==> src/rtl/seven_seg_pkg.sv <==
// Shared segment-code constants for the seven-segment scan controller.
// Segment order is {a,b,c,d,e,f,g}, active-high.
package seven_seg_pkg;
   typedef logic [6:0] seg_t;

   localparam seg_t SEG_0     = 7'b1111110;
   localparam seg_t SEG_1     = 7'b0110000;
   localparam seg_t SEG_2     = 7'b1101101;
   localparam seg_t SEG_3     = 7'b1111001;
   localparam seg_t SEG_4     = 7'b0110011;
   localparam seg_t SEG_5     = 7'b1011011;
   localparam seg_t SEG_6     = 7'b1011111;
   localparam seg_t SEG_7     = 7'b1110000;
   localparam seg_t SEG_8     = 7'b1111111;
   localparam seg_t SEG_9     = 7'b1111011;
   localparam seg_t SEG_BLANK = '0;
   localparam seg_t SEG_ALL   = '1;
endpackage

==> src/rtl/bcd_seg_decode.sv <==
// Combinational 7447-style BCD to seven-segment decoder; codes 10-15 are dark.
// rbo_n goes low whenever the digit is dark because of bi_n or ripple blanking.
module bcd_seg_decode
   import seven_seg_pkg::*;
(
   input  logic       lt_n,
   input  logic       bi_n,
   input  logic       rbi_n,
   input  logic [3:0] code,
   output logic [6:0] seg,
   output logic       rbo_n
);
   always_comb begin
      seg   = SEG_BLANK;
      rbo_n = 1'b1;
      if (!bi_n) begin
         rbo_n = 1'b0;
      end else if (!lt_n) begin
         seg = SEG_ALL;
      end else if (!rbi_n && code == 4'd0) begin
         rbo_n = 1'b0;
      end else begin
         case (code)
            4'd0:    seg = SEG_0;
            4'd1:    seg = SEG_1;
            4'd2:    seg = SEG_2;
            4'd3:    seg = SEG_3;
            4'd4:    seg = SEG_4;
            4'd5:    seg = SEG_5;
            4'd6:    seg = SEG_6;
            4'd7:    seg = SEG_7;
            4'd8:    seg = SEG_8;
            4'd9:    seg = SEG_9;
            default: seg = SEG_BLANK;
         endcase
      end
   end
endmodule

==> src/rtl/seven_seg_scan_ctrl.sv <==
// Time-multiplexed N-digit seven-segment scan controller with a double-buffered
// BCD word, load/ready handshake, lamp test, blanking and leading-zero suppression.
module seven_seg_scan_ctrl
   import seven_seg_pkg::*;
#(
   parameter int unsigned NUM_DIGITS = 4,
   parameter int unsigned SCAN_DIV   = 1000,
   parameter int unsigned BLANK_CYC  = 2
) (
   input  logic                    clk,
   input  logic                    rst_n,
   input  logic                    load,
   output logic                    ready,
   input  logic [4*NUM_DIGITS-1:0] bcd_in,
   input  logic                    lt_n,
   input  logic                    bi_n,
   input  logic                    rbi_en,
   output logic [NUM_DIGITS-1:0]   dig_en,
   output logic [6:0]              seg
);
   localparam int unsigned PW = (SCAN_DIV > 1) ? $clog2(SCAN_DIV) : 1;
   localparam int unsigned IW = $clog2(NUM_DIGITS);
   localparam int unsigned DW = 4 * NUM_DIGITS;

   logic [PW-1:0]         presc_q, presc_d;
   logic [IW-1:0]         idx_q, idx_d;
   logic [DW-1:0]         disp_q, disp_d;
   logic [DW-1:0]         pend_q, pend_d;
   logic                  pend_vld_q, pend_vld_d;
   logic [NUM_DIGITS-1:0] dig_en_q, dig_en_d;
   seg_t                  seg_q, seg_d;

   logic       slot_end, frame_end;
   logic       upper_nz, dec_rbi_n, dec_rbo_n;
   logic [3:0] cur_code;
   seg_t       dec_seg;

   assign slot_end  = (presc_q == PW'(SCAN_DIV - 1));
   assign frame_end = slot_end && (idx_q == IW'(NUM_DIGITS - 1));

   always_comb begin
      presc_d    = slot_end ? '0 : presc_q + 1'b1;
      idx_d      = idx_q;
      if (slot_end) idx_d = frame_end ? '0 : idx_q + 1'b1;

      disp_d     = disp_q;
      pend_d     = pend_q;
      pend_vld_d = pend_vld_q;
      // Transfer and capture are exclusive: capture needs pending empty, transfer needs it full.
      if (frame_end && pend_vld_q) begin
         disp_d     = pend_q;
         pend_vld_d = 1'b0;
      end else if (load && !pend_vld_q) begin
         pend_d     = bcd_in;
         pend_vld_d = 1'b1;
      end
   end

   // Current digit code and whether any more-significant digit is non-zero.
   always_comb begin
      cur_code = '0;
      upper_nz = 1'b0;
      for (int unsigned j = 0; j < NUM_DIGITS; j++) begin
         if (IW'(j) == idx_q) cur_code = disp_q[4*j +: 4];
         if (IW'(j) > idx_q && disp_q[4*j +: 4] != 4'd0) upper_nz = 1'b1;
      end
      dec_rbi_n = !(rbi_en && idx_q != '0 && !upper_nz);
   end

   bcd_seg_decode u_decode (
      .lt_n  (lt_n),
      .bi_n  (bi_n),
      .rbi_n (dec_rbi_n),
      .code  (cur_code),
      .seg   (dec_seg),
      .rbo_n (dec_rbo_n)
   );

   always_comb begin
      dig_en_d = '0;
      if (bi_n && presc_q >= PW'(BLANK_CYC)) dig_en_d[idx_q] = 1'b1;
      seg_d = dec_rbo_n ? dec_seg : SEG_BLANK;
   end

   always_ff @(posedge clk or negedge rst_n) begin
      if (!rst_n) begin
         presc_q    <= '0;
         idx_q      <= '0;
         disp_q     <= '0;
         pend_q     <= '0;
         pend_vld_q <= 1'b0;
         dig_en_q   <= '0;
         seg_q      <= SEG_BLANK;
      end else begin
         presc_q    <= presc_d;
         idx_q      <= idx_d;
         disp_q     <= disp_d;
         pend_q     <= pend_d;
         pend_vld_q <= pend_vld_d;
         dig_en_q   <= dig_en_d;
         seg_q      <= seg_d;
      end
   end

   assign ready  = !pend_vld_q;
   assign dig_en = dig_en_q;
   assign seg    = seg_q;
endmodule
==> config.mk <==
export PLATFORM = ihp-sg13g2
export DESIGN_NAME = seven_seg_scan_ctrl
export DESIGN_NICKNAME = d
export VERILOG_FILES = /design/src/rtl/seven_seg_pkg.sv /design/src/rtl/bcd_seg_decode.sv /design/src/rtl/seven_seg_scan_ctrl.sv
export SDC_FILE = /design/constraint.sdc
export NUM_CORES = 1
export LEC_CHECK = 0
export BUFFER_PORTS_ARGS = -buffer_cell sg13g2_buf_2
export CAP_MARGIN = 25
export CORE_MARGIN = 25
export CORE_UTILIZATION = 45
export DETAILED_ROUTE_END_ITERATION = 7
export HOLD_SLACK_MARGIN = 0.12
export PLACE_DENSITY = 0.66
export SYNTH_ARGS = -nofsm -noshare
export SYNTH_HDL_FRONTEND = slang
export SYNTH_HIERARCHICAL = 1
export SYNTH_SLANG_ARGS = --single-unit
export TNS_END_PERCENT = 5
==> constraint.sdc <==
create_clock -name clk -period 1.6 [get_ports clk]
set_clock_uncertainty 0.1 [all_clocks]
set_input_delay 0.08 -clock clk [delete_from_list [all_inputs] [get_ports clk]]
set_output_delay 0.08 -clock clk [all_outputs]
set_load 0.02 [all_outputs]
==> ihp-sg13g2_excerpts/config.mk <==
# Excerpt of ihp-sg13g2/config.mk
# The design's config.mk overrides what is set with ?=.
export DONT_USE_CELLS += \
sg13g2_lgcp_1 \
sg13g2_sighold \
sg13g2_slgcp_1 \
sg13g2_dfrbp_2
export IO_PLACER_V ?= Metal2
export IO_PLACER_H ?= Metal3
export MIN_ROUTING_LAYER    ?= Metal2
export MAX_ROUTING_LAYER    ?= Metal5
==> ihp-sg13g2_excerpts/tech.lef <==
# Excerpt of ihp-sg13g2/lef/sg13g2_tech.lef
LAYER Metal1
  TYPE ROUTING ;
  DIRECTION HORIZONTAL ;
  PITCH 0.42 ;
  WIDTH 0.16 ;
END Metal1
LAYER Metal2
  TYPE ROUTING ;
  DIRECTION VERTICAL ;
  PITCH 0.48 ;
  WIDTH 0.20 ;
END Metal2
LAYER Metal3
  TYPE ROUTING ;
  DIRECTION HORIZONTAL ;
  PITCH 0.42 ;
  WIDTH 0.20 ;
END Metal3
LAYER Metal4
  TYPE ROUTING ;
  DIRECTION VERTICAL ;
  PITCH 0.48 ;
  WIDTH 0.20 ;
END Metal4
LAYER Metal5
  TYPE ROUTING ;
  DIRECTION HORIZONTAL ;
  PITCH 0.42 ;
  WIDTH 0.20 ;
END Metal5
# Excerpt of ihp-sg13g2/lef/sg13g2_stdcell.lef
SITE CoreSite
  CLASS CORE ;
  SIZE 0.48 BY 3.78 ;
END CoreSite
==> ihp-sg13g2_excerpts/setRC.tcl <==
# Excerpt of ihp-sg13g2/setRC.tcl
# kohm/um and pF/um, for estimates until the routed wires are extracted.
set_layer_rc -layer Metal2 -resistance 2.53519E-03 -capacitance 1.69121E-04
set_layer_rc -layer Metal3 -resistance 1.54329E-03 -capacitance 1.82832E-04
set_layer_rc -layer Metal4 -resistance 6.31424E-04 -capacitance 1.66454E-04
set_layer_rc -layer Metal5 -resistance 6.84051E-04 -capacitance 8.57431E-05
set_wire_rc -signal -resistance 2.07259E-03 -capacitance 1.73072E-04
set_wire_rc -clock -resistance 2.48603E-03 -capacitance 1.44812E-04
==> ihp-sg13g2_excerpts/cells.lib <==
/* An excerpt, not the whole library; the values are those that the flow read. Cells: for some kinds
   of gate, the type with the most instances after synthesis. It also covers part of the worst setup
   path after synthesis. Delay tables are given for some arcs of that path, cut to the rows and
   columns near its slews and loads. Other cells, attributes and tables are omitted. */
/* ihp-sg13g2/lib/sg13g2_stdcell_typ_1p20V_25C.lib */
library (sg13g2_stdcell_typ_1p20V_25C) {
  delay_model : table_lookup;
  capacitive_load_unit (1,pf);
  leakage_power_unit : "1pW";
  time_unit : "1ns";
  voltage_unit : "1V";
  nom_temperature : 25;
  nom_voltage : 1.2;
  operating_conditions (sg13g2_stdcell_typ_1p20V_25C) {
    process : 1;
    temperature : 25;
    voltage : 1.2;
  }
  lu_table_template (TIMING_DELAY_7x7ds1) {
    variable_1 : input_net_transition;
    variable_2 : total_output_net_capacitance;
  }
  cell (sg13g2_buf_1) {
    area : 7.2576;
    pin (X) {
      direction : "output";
      function : "A";
      timing () {
        related_pin : "A";
        timing_sense : positive_unate;
        timing_type : combinational;
        cell_rise (TIMING_DELAY_7x7ds1) {
          index_1 ("0.0186, 0.0966");
          index_2 ("0.039, 0.0648, 0.108");
          values ( \
            "0.158891, 0.230819, 0.350969", \
            "0.192875, 0.26469, 0.385024" \
          );
        }
      }
    }
    pin (A) {
      direction : "input";
      capacitance : 0.00226339;
    }
  }
  cell (sg13g2_dfrbpq_1) {
    area : 48.9888;
    cell_leakage_power : 510.516;
    pin (Q) {
      direction : "output";
      function : "IQ";
      timing () {
        related_pin : "CLK";
        timing_sense : non_unate;
        timing_type : rising_edge;
        cell_rise (TIMING_DELAY_7x7ds1) {
          index_1 ("0.0186, 0.0966, 0.174");
          index_2 ("0.001, 0.0234");
          values ( \
            "0.156312, 0.221556", \
            "0.193883, 0.259702", \
            "0.219552, 0.28525" \
          );
        }
      }
    }
    pin (CLK) {
      direction : "input";
      capacitance : 0.00276968;
    }
    pin (D) {
      direction : "input";
      capacitance : 0.00141962;
    }
    pin (RESET_B) {
      direction : "input";
      capacitance : 0.00508666;
    }
    ff (IQ,IQN) {
      clear : "RESET_B'";
      clocked_on : "CLK";
      next_state : "D";
    }
  }
  cell (sg13g2_inv_1) {
    area : 5.4432;
    cell_leakage_power : 63.0032;
    pin (Y) {
      direction : "output";
      function : "!(A)";
      timing () {
        related_pin : "A";
        timing_sense : negative_unate;
        timing_type : combinational;
        cell_fall (TIMING_DELAY_7x7ds1) {
          index_1 ("0.0186, 0.0966, 0.174");
          index_2 ("0.001, 0.0234");
          values ( \
            "0.0198838, 0.0721482", \
            "0.0396842, 0.11785", \
            "0.0504068, 0.151895" \
          );
        }
      }
    }
    pin (A) {
      direction : "input";
      capacitance : 0.00286745;
    }
  }
  cell (sg13g2_mux2_1) {
    area : 18.144;
    cell_leakage_power : 246.339;
    pin (X) {
      direction : "output";
      function : "(!S*A0)+(S*A1)";
    }
    pin (A0) {
      direction : "input";
      capacitance : 0.00278055;
    }
    pin (A1) {
      direction : "input";
      capacitance : 0.00288461;
    }
    pin (S) {
      direction : "input";
      capacitance : 0.00505031;
    }
  }
  cell (sg13g2_nand2_1) {
    area : 7.2576;
    cell_leakage_power : 81.2456;
    pin (Y) {
      direction : "output";
      function : "!(A*B)";
    }
    pin (A) {
      direction : "input";
      capacitance : 0.00288593;
    }
    pin (B) {
      direction : "input";
      capacitance : 0.00297812;
    }
  }
  cell (sg13g2_nand4_1) {
    area : 10.8864;
    pin (Y) {
      direction : "output";
      function : "!(A*B*C*D)";
      timing () {
        related_pin : "C";
        timing_sense : negative_unate;
        timing_type : combinational;
        cell_fall (TIMING_DELAY_7x7ds1) {
          index_1 ("0.0186, 0.0966");
          index_2 ("0.001, 0.0234, 0.039");
          values ( \
            "0.0791897, 0.257114, 0.379621", \
            "0.10484, 0.287102, 0.410026" \
          );
        }
      }
    }
    pin (A) {
      direction : "input";
      capacitance : 0.00287103;
    }
    pin (B) {
      direction : "input";
      capacitance : 0.00301034;
    }
    pin (C) {
      direction : "input";
      capacitance : 0.00302907;
    }
    pin (D) {
      direction : "input";
      capacitance : 0.00299934;
    }
  }
}
* The excerpt's cells in the synthesized netlist
Cells by type:
- dfrbpq_1 | number 56, area of all instances 2743.4 um^2
- mux2_1 | number 25, area of all instances 453.6 um^2
- nand2_1 | number 15, area of all instances 108.9 um^2
- inv_1 | number 13, area of all instances 70.8 um^2
- nand4_1 | number 3, area of all instances 32.7 um^2
- buf_1 | number 3, area of all instances 21.8 um^2
- other types (24) | number 96, area of all instances 1232.0 um^2
- all cells | number 211, area of all instances 4663.0 um^2

* Cell delays on the worst setup path before layout
OpenSTA, ideal clock, no wires.
Launch: kind reg2reg, launch clock arrival 0.0000 ns
Arcs:
- dfrbpq_1 | pins CLK -> Q, transitions rise -> rise, input slew 0.0000 ns, fanout 2, load 0.0048 pF, arc delay 0.1585 ns
- buf_1 | pins A -> X, transitions rise -> rise, input slew 0.0318 ns, fanout 10, load 0.0528 pF, arc delay 0.2032 ns
- mux4_1 | pins S0 -> X, transitions rise -> fall, input slew 0.2224 ns, fanout 1, load 0.0084 pF, arc delay 0.2980 ns
- buf_8 | pins A -> X, transitions fall -> fall, input slew 0.0578 ns, fanout 9, load 0.0314 pF, arc delay 0.0925 ns
- nor2_2 | pins A -> Y, transitions fall -> rise, input slew 0.0285 ns, fanout 4, load 0.0121 pF, arc delay 0.0760 ns
- nand4_1 | pins C -> Y, transitions rise -> fall, input slew 0.0686 ns, fanout 1, load 0.0029 pF, arc delay 0.1106 ns
- nand2_1 | pins B -> Y, transitions fall -> rise, input slew 0.0742 ns, fanout 7, load 0.0206 pF, arc delay 0.1116 ns
- inv_1 | pins A -> Y, transitions rise -> fall, input slew 0.1026 ns, fanout 7, load 0.0177 pF, arc delay 0.1002 ns
- and2_1 | pins B -> X, transitions fall -> fall, input slew 0.0741 ns, fanout 1, load 0.0014 pF, arc delay 0.0881 ns
At the end point: arrival time 1.2387 ns, data required time 1.3829 ns, setup slack 0.1443 ns

==> run_results.csv <==
group,metric,value,unit
cts,clk_pin_slew_worst_paths,0.05,ns
run,maxCapViolCount,0,
critical_path,crit_arrival,1.46,ns
place,gp_congestion,0.491,
run_status,outcome,"complete, no violations",
critical_path,critPathKind,"reg2reg",
cts,cts_setup_buffers,0,
critical_path,required,1.62,ns
floorplan,start_util,0.468,
sta,hold_violations,0,
yosys,syn_inst,211,
floorplan,die_area,0.0230,mm²
critical_path,crit_slowest_cell,"nor4_1",
floorplan,core-area,0.00995,mm²
sta,min_period,1.44,ns
drt,wl_metal2,3360,µm
critical_path,critPathMostFrequentCell,"nand2_1",
cts,clk_path_buf_depth,2,
worst_hold_path,hp-class,"reg2reg",
sta,tightest_slew,0.221,ns
drt,wl_metal3,3200,µm
final_layout,fill_cells,527,
drt,drc,0,
floorplan,ios,34,
critical_path,cp_cell_sequence,"nor4_1, nand3_1, nand2_1, nand2_1, nor2_1, nand4_1, nand2_1, inv_1, and2_1",
yosys,synth.avg_cell_area,22.1,µm²
critical_path,path_max_fanout,7,
pwr,p_leak,314,nW
grt,gr-usage-all-layers,0.0426,
drt,wl_metal4,49,µm
grt,grt_start_max_net_pins,9,
pwr,power.density,458,mW/mm²
grt,grt_pass1_wl,11300,µm
drt,drt-total-wl,6610,µm
cts,cts_tree,"done",
drt,routedWlPerCell,23.0,µm
drt,dr.pass1.iters,3,
yosys,yosysUniqueCellTypes,30,
yosys,ys_warn_count,4,
pwr,vdd_drop_max,4.73,mV
grt,antenna_found_initial,0,
final_layout,diodes,0,
final_layout,final_nets,311,
grt,grt_overflow,0,
floorplan,rows,26,
drt,ant_nets,0,
drt,drt_first_iter_violations,62,
sta,hold_ws,0.214,ns
sta,slew_headroom,0.912,
critical_path,cp-start-kind,"flop",
final_layout,drive_gt1_frac,0.185,
cts,cts_root_buf,"buf_4",
floorplan,fp.dieH,152,µm
cts,cts-buffers-inserted,9,
critical_path,crit_path_end_kind,"flop",
floorplan,taps,0,
yosys,synth_top_flop_cell,"dfrbpq_1",
sta,drv_fanout,0,
pwr,p_total,2.49,mW
cts,cts_num_sinks,56,
place,dpl.hpwl,5070,µm
place,port_buffers,33,
yosys,syn-num-nets,233,
grt,grt_pass1_vias,1910,
cts,htreeDepth,3,
floorplan,die_w,152,µm
sta,setup_viol,0,
critical_path,slowest_delay,0.22,ns
cts,clock_latency,0.24,ns
drt,vias_per_cell,5.80,
final_layout,area_growth_syn_to_layout,16.5,%
yosys,synth_area,0.00466,mm²
yosys,yosysSeqAreaShare,0.588,
sta,min_period_over_period,0.897,
sta,max_freq,0.697,GHz
sta,slew_viol_final,0,
yosys,synth-seq-cells,56,
drt,num_vias,1664,
sta,fin_tns_setup,0,ns
sta,rsz0062_at_grt,"false",
## layer usage
layer | part of all wire | global-route usage
Metal5 | 0 | 0
Metal4 | 0.0074 | 0
Metal3 | 0.48 | 0.0740
Metal2 | 0.51 | 0.0990
## through the flow
stage	instances	setup WS (ns)	instance area (µm²)	util
final	287	0.165	5430	0.546
after global routing	287	0.0264	5430	0.546
after CTS	287	0.120	5430	0.546
after detailed placement	258	0.124	4970	0.500
after global placement	258	0.160	4970	0.500
after floorplan	211	0.144	4660	-
## cells in the final DEF, fill, tap and decap left out, types with 4 or more instances in the layout
| cell | n |
|---|---|
| a21oi_1 | 9 |
| mux2_2 | 7 |
| mux4_1 | 4 |
| nor4_1 | 6 |
| and2_1 | 9 |
| nand3_1 | 4 |
| nand2_1 | 15 |
| buf_2 | 34 |
| o21ai_1 | 12 |
| nor2_1 | 7 |
| mux2_1 | 25 |
| inv_1 | 13 |
| buf_4 | 9 |
| dfrbpq_1 | 55 |
| buf_1 | 22 |
| dlygate4sd3_1 | 20 |
| xnor2_1 | 7 |
| nor3_1 | 8 |
## synthesized netlist by cell type, types with 4 or more instances
cell type	n	area (µm²)
dfrbpq_1	56	2740
mux2_1	25	454
nand2_1	15	109
inv_1	13	70.8
o21ai_1	12	109
a21oi_1	9	81.6
and2_1	9	81.6
nor3_1	8	72.6
mux2_2	7	140
nor2_1	7	50.8
xnor2_1	7	102
nor4_1	6	65.3
mux4_1	4	152
nand3_1	4	36.3
## state kept, by name (all words and copies together), names as in the netlist
name	cells
disp_q	16
pend_q	16
presc_q	10
seg	7
dig_en	4
idx_q	2
pend_vld_q	1
## final timing paths
check                            from    endpoint  slack (ns)  cells after the start
max in group asynchronous       rst_n   disp_q[4]        0.60                      4
setup / recovery           disp_q[14]      seg[5]        0.16                      9
hold / removal             presc_q[0]  presc_q[0]        0.21                      1
hold reg to reg            presc_q[0]  presc_q[0]        0.21                      1
setup reg to reg           disp_q[14]      seg[5]        0.16                      9
min in group asynchronous       rst_n   pend_q[6]        0.32                      2
## critical path, delay by kind of cell (launching register included)
family                 cells  cell delay (ns)
AND/OR/NAND/NOR            8             0.91
flip-flops                 1             0.20
buffers and inverters      1             0.12
## power by group
part | switching (mW) | internal (mW) | total [mW]
registers | 0.00772 | 1.90 | 1.91
logic | 0.0412 | 0.0613 | 0.102
clock network | 0.274 | 0.207 | 0.481
## final cells by class
type	count	area, µm²	share of cell area
Multi-Input combinational cell	133	1690	0.312
Clock buffer	9	131	0.0240
Sequential cell	56	2750	0.505
Timing Repair Buffer	76	795	0.146
Inverter	13	70.8	0.0130
## cells by family (layout without fill, tap and decap cells)
logic type,count (synthesis),count (layout),synth area share
mux,36,36,0.160
buf+inv,22,98,0.0486
compound gates,24,24,0.0494
simple gates,65,65,0.129
xor+xnor,8,8,0.0249
flops,56,56,0.588
## repair_timing
item                                    CTS  global route
hold buffers                             20             0
endpoints found under the hold margin    38             0
endpoints found under the setup margin    0             9
resized for setup                         0             2
Note: power is estimated with default switching activity, not from simulation.
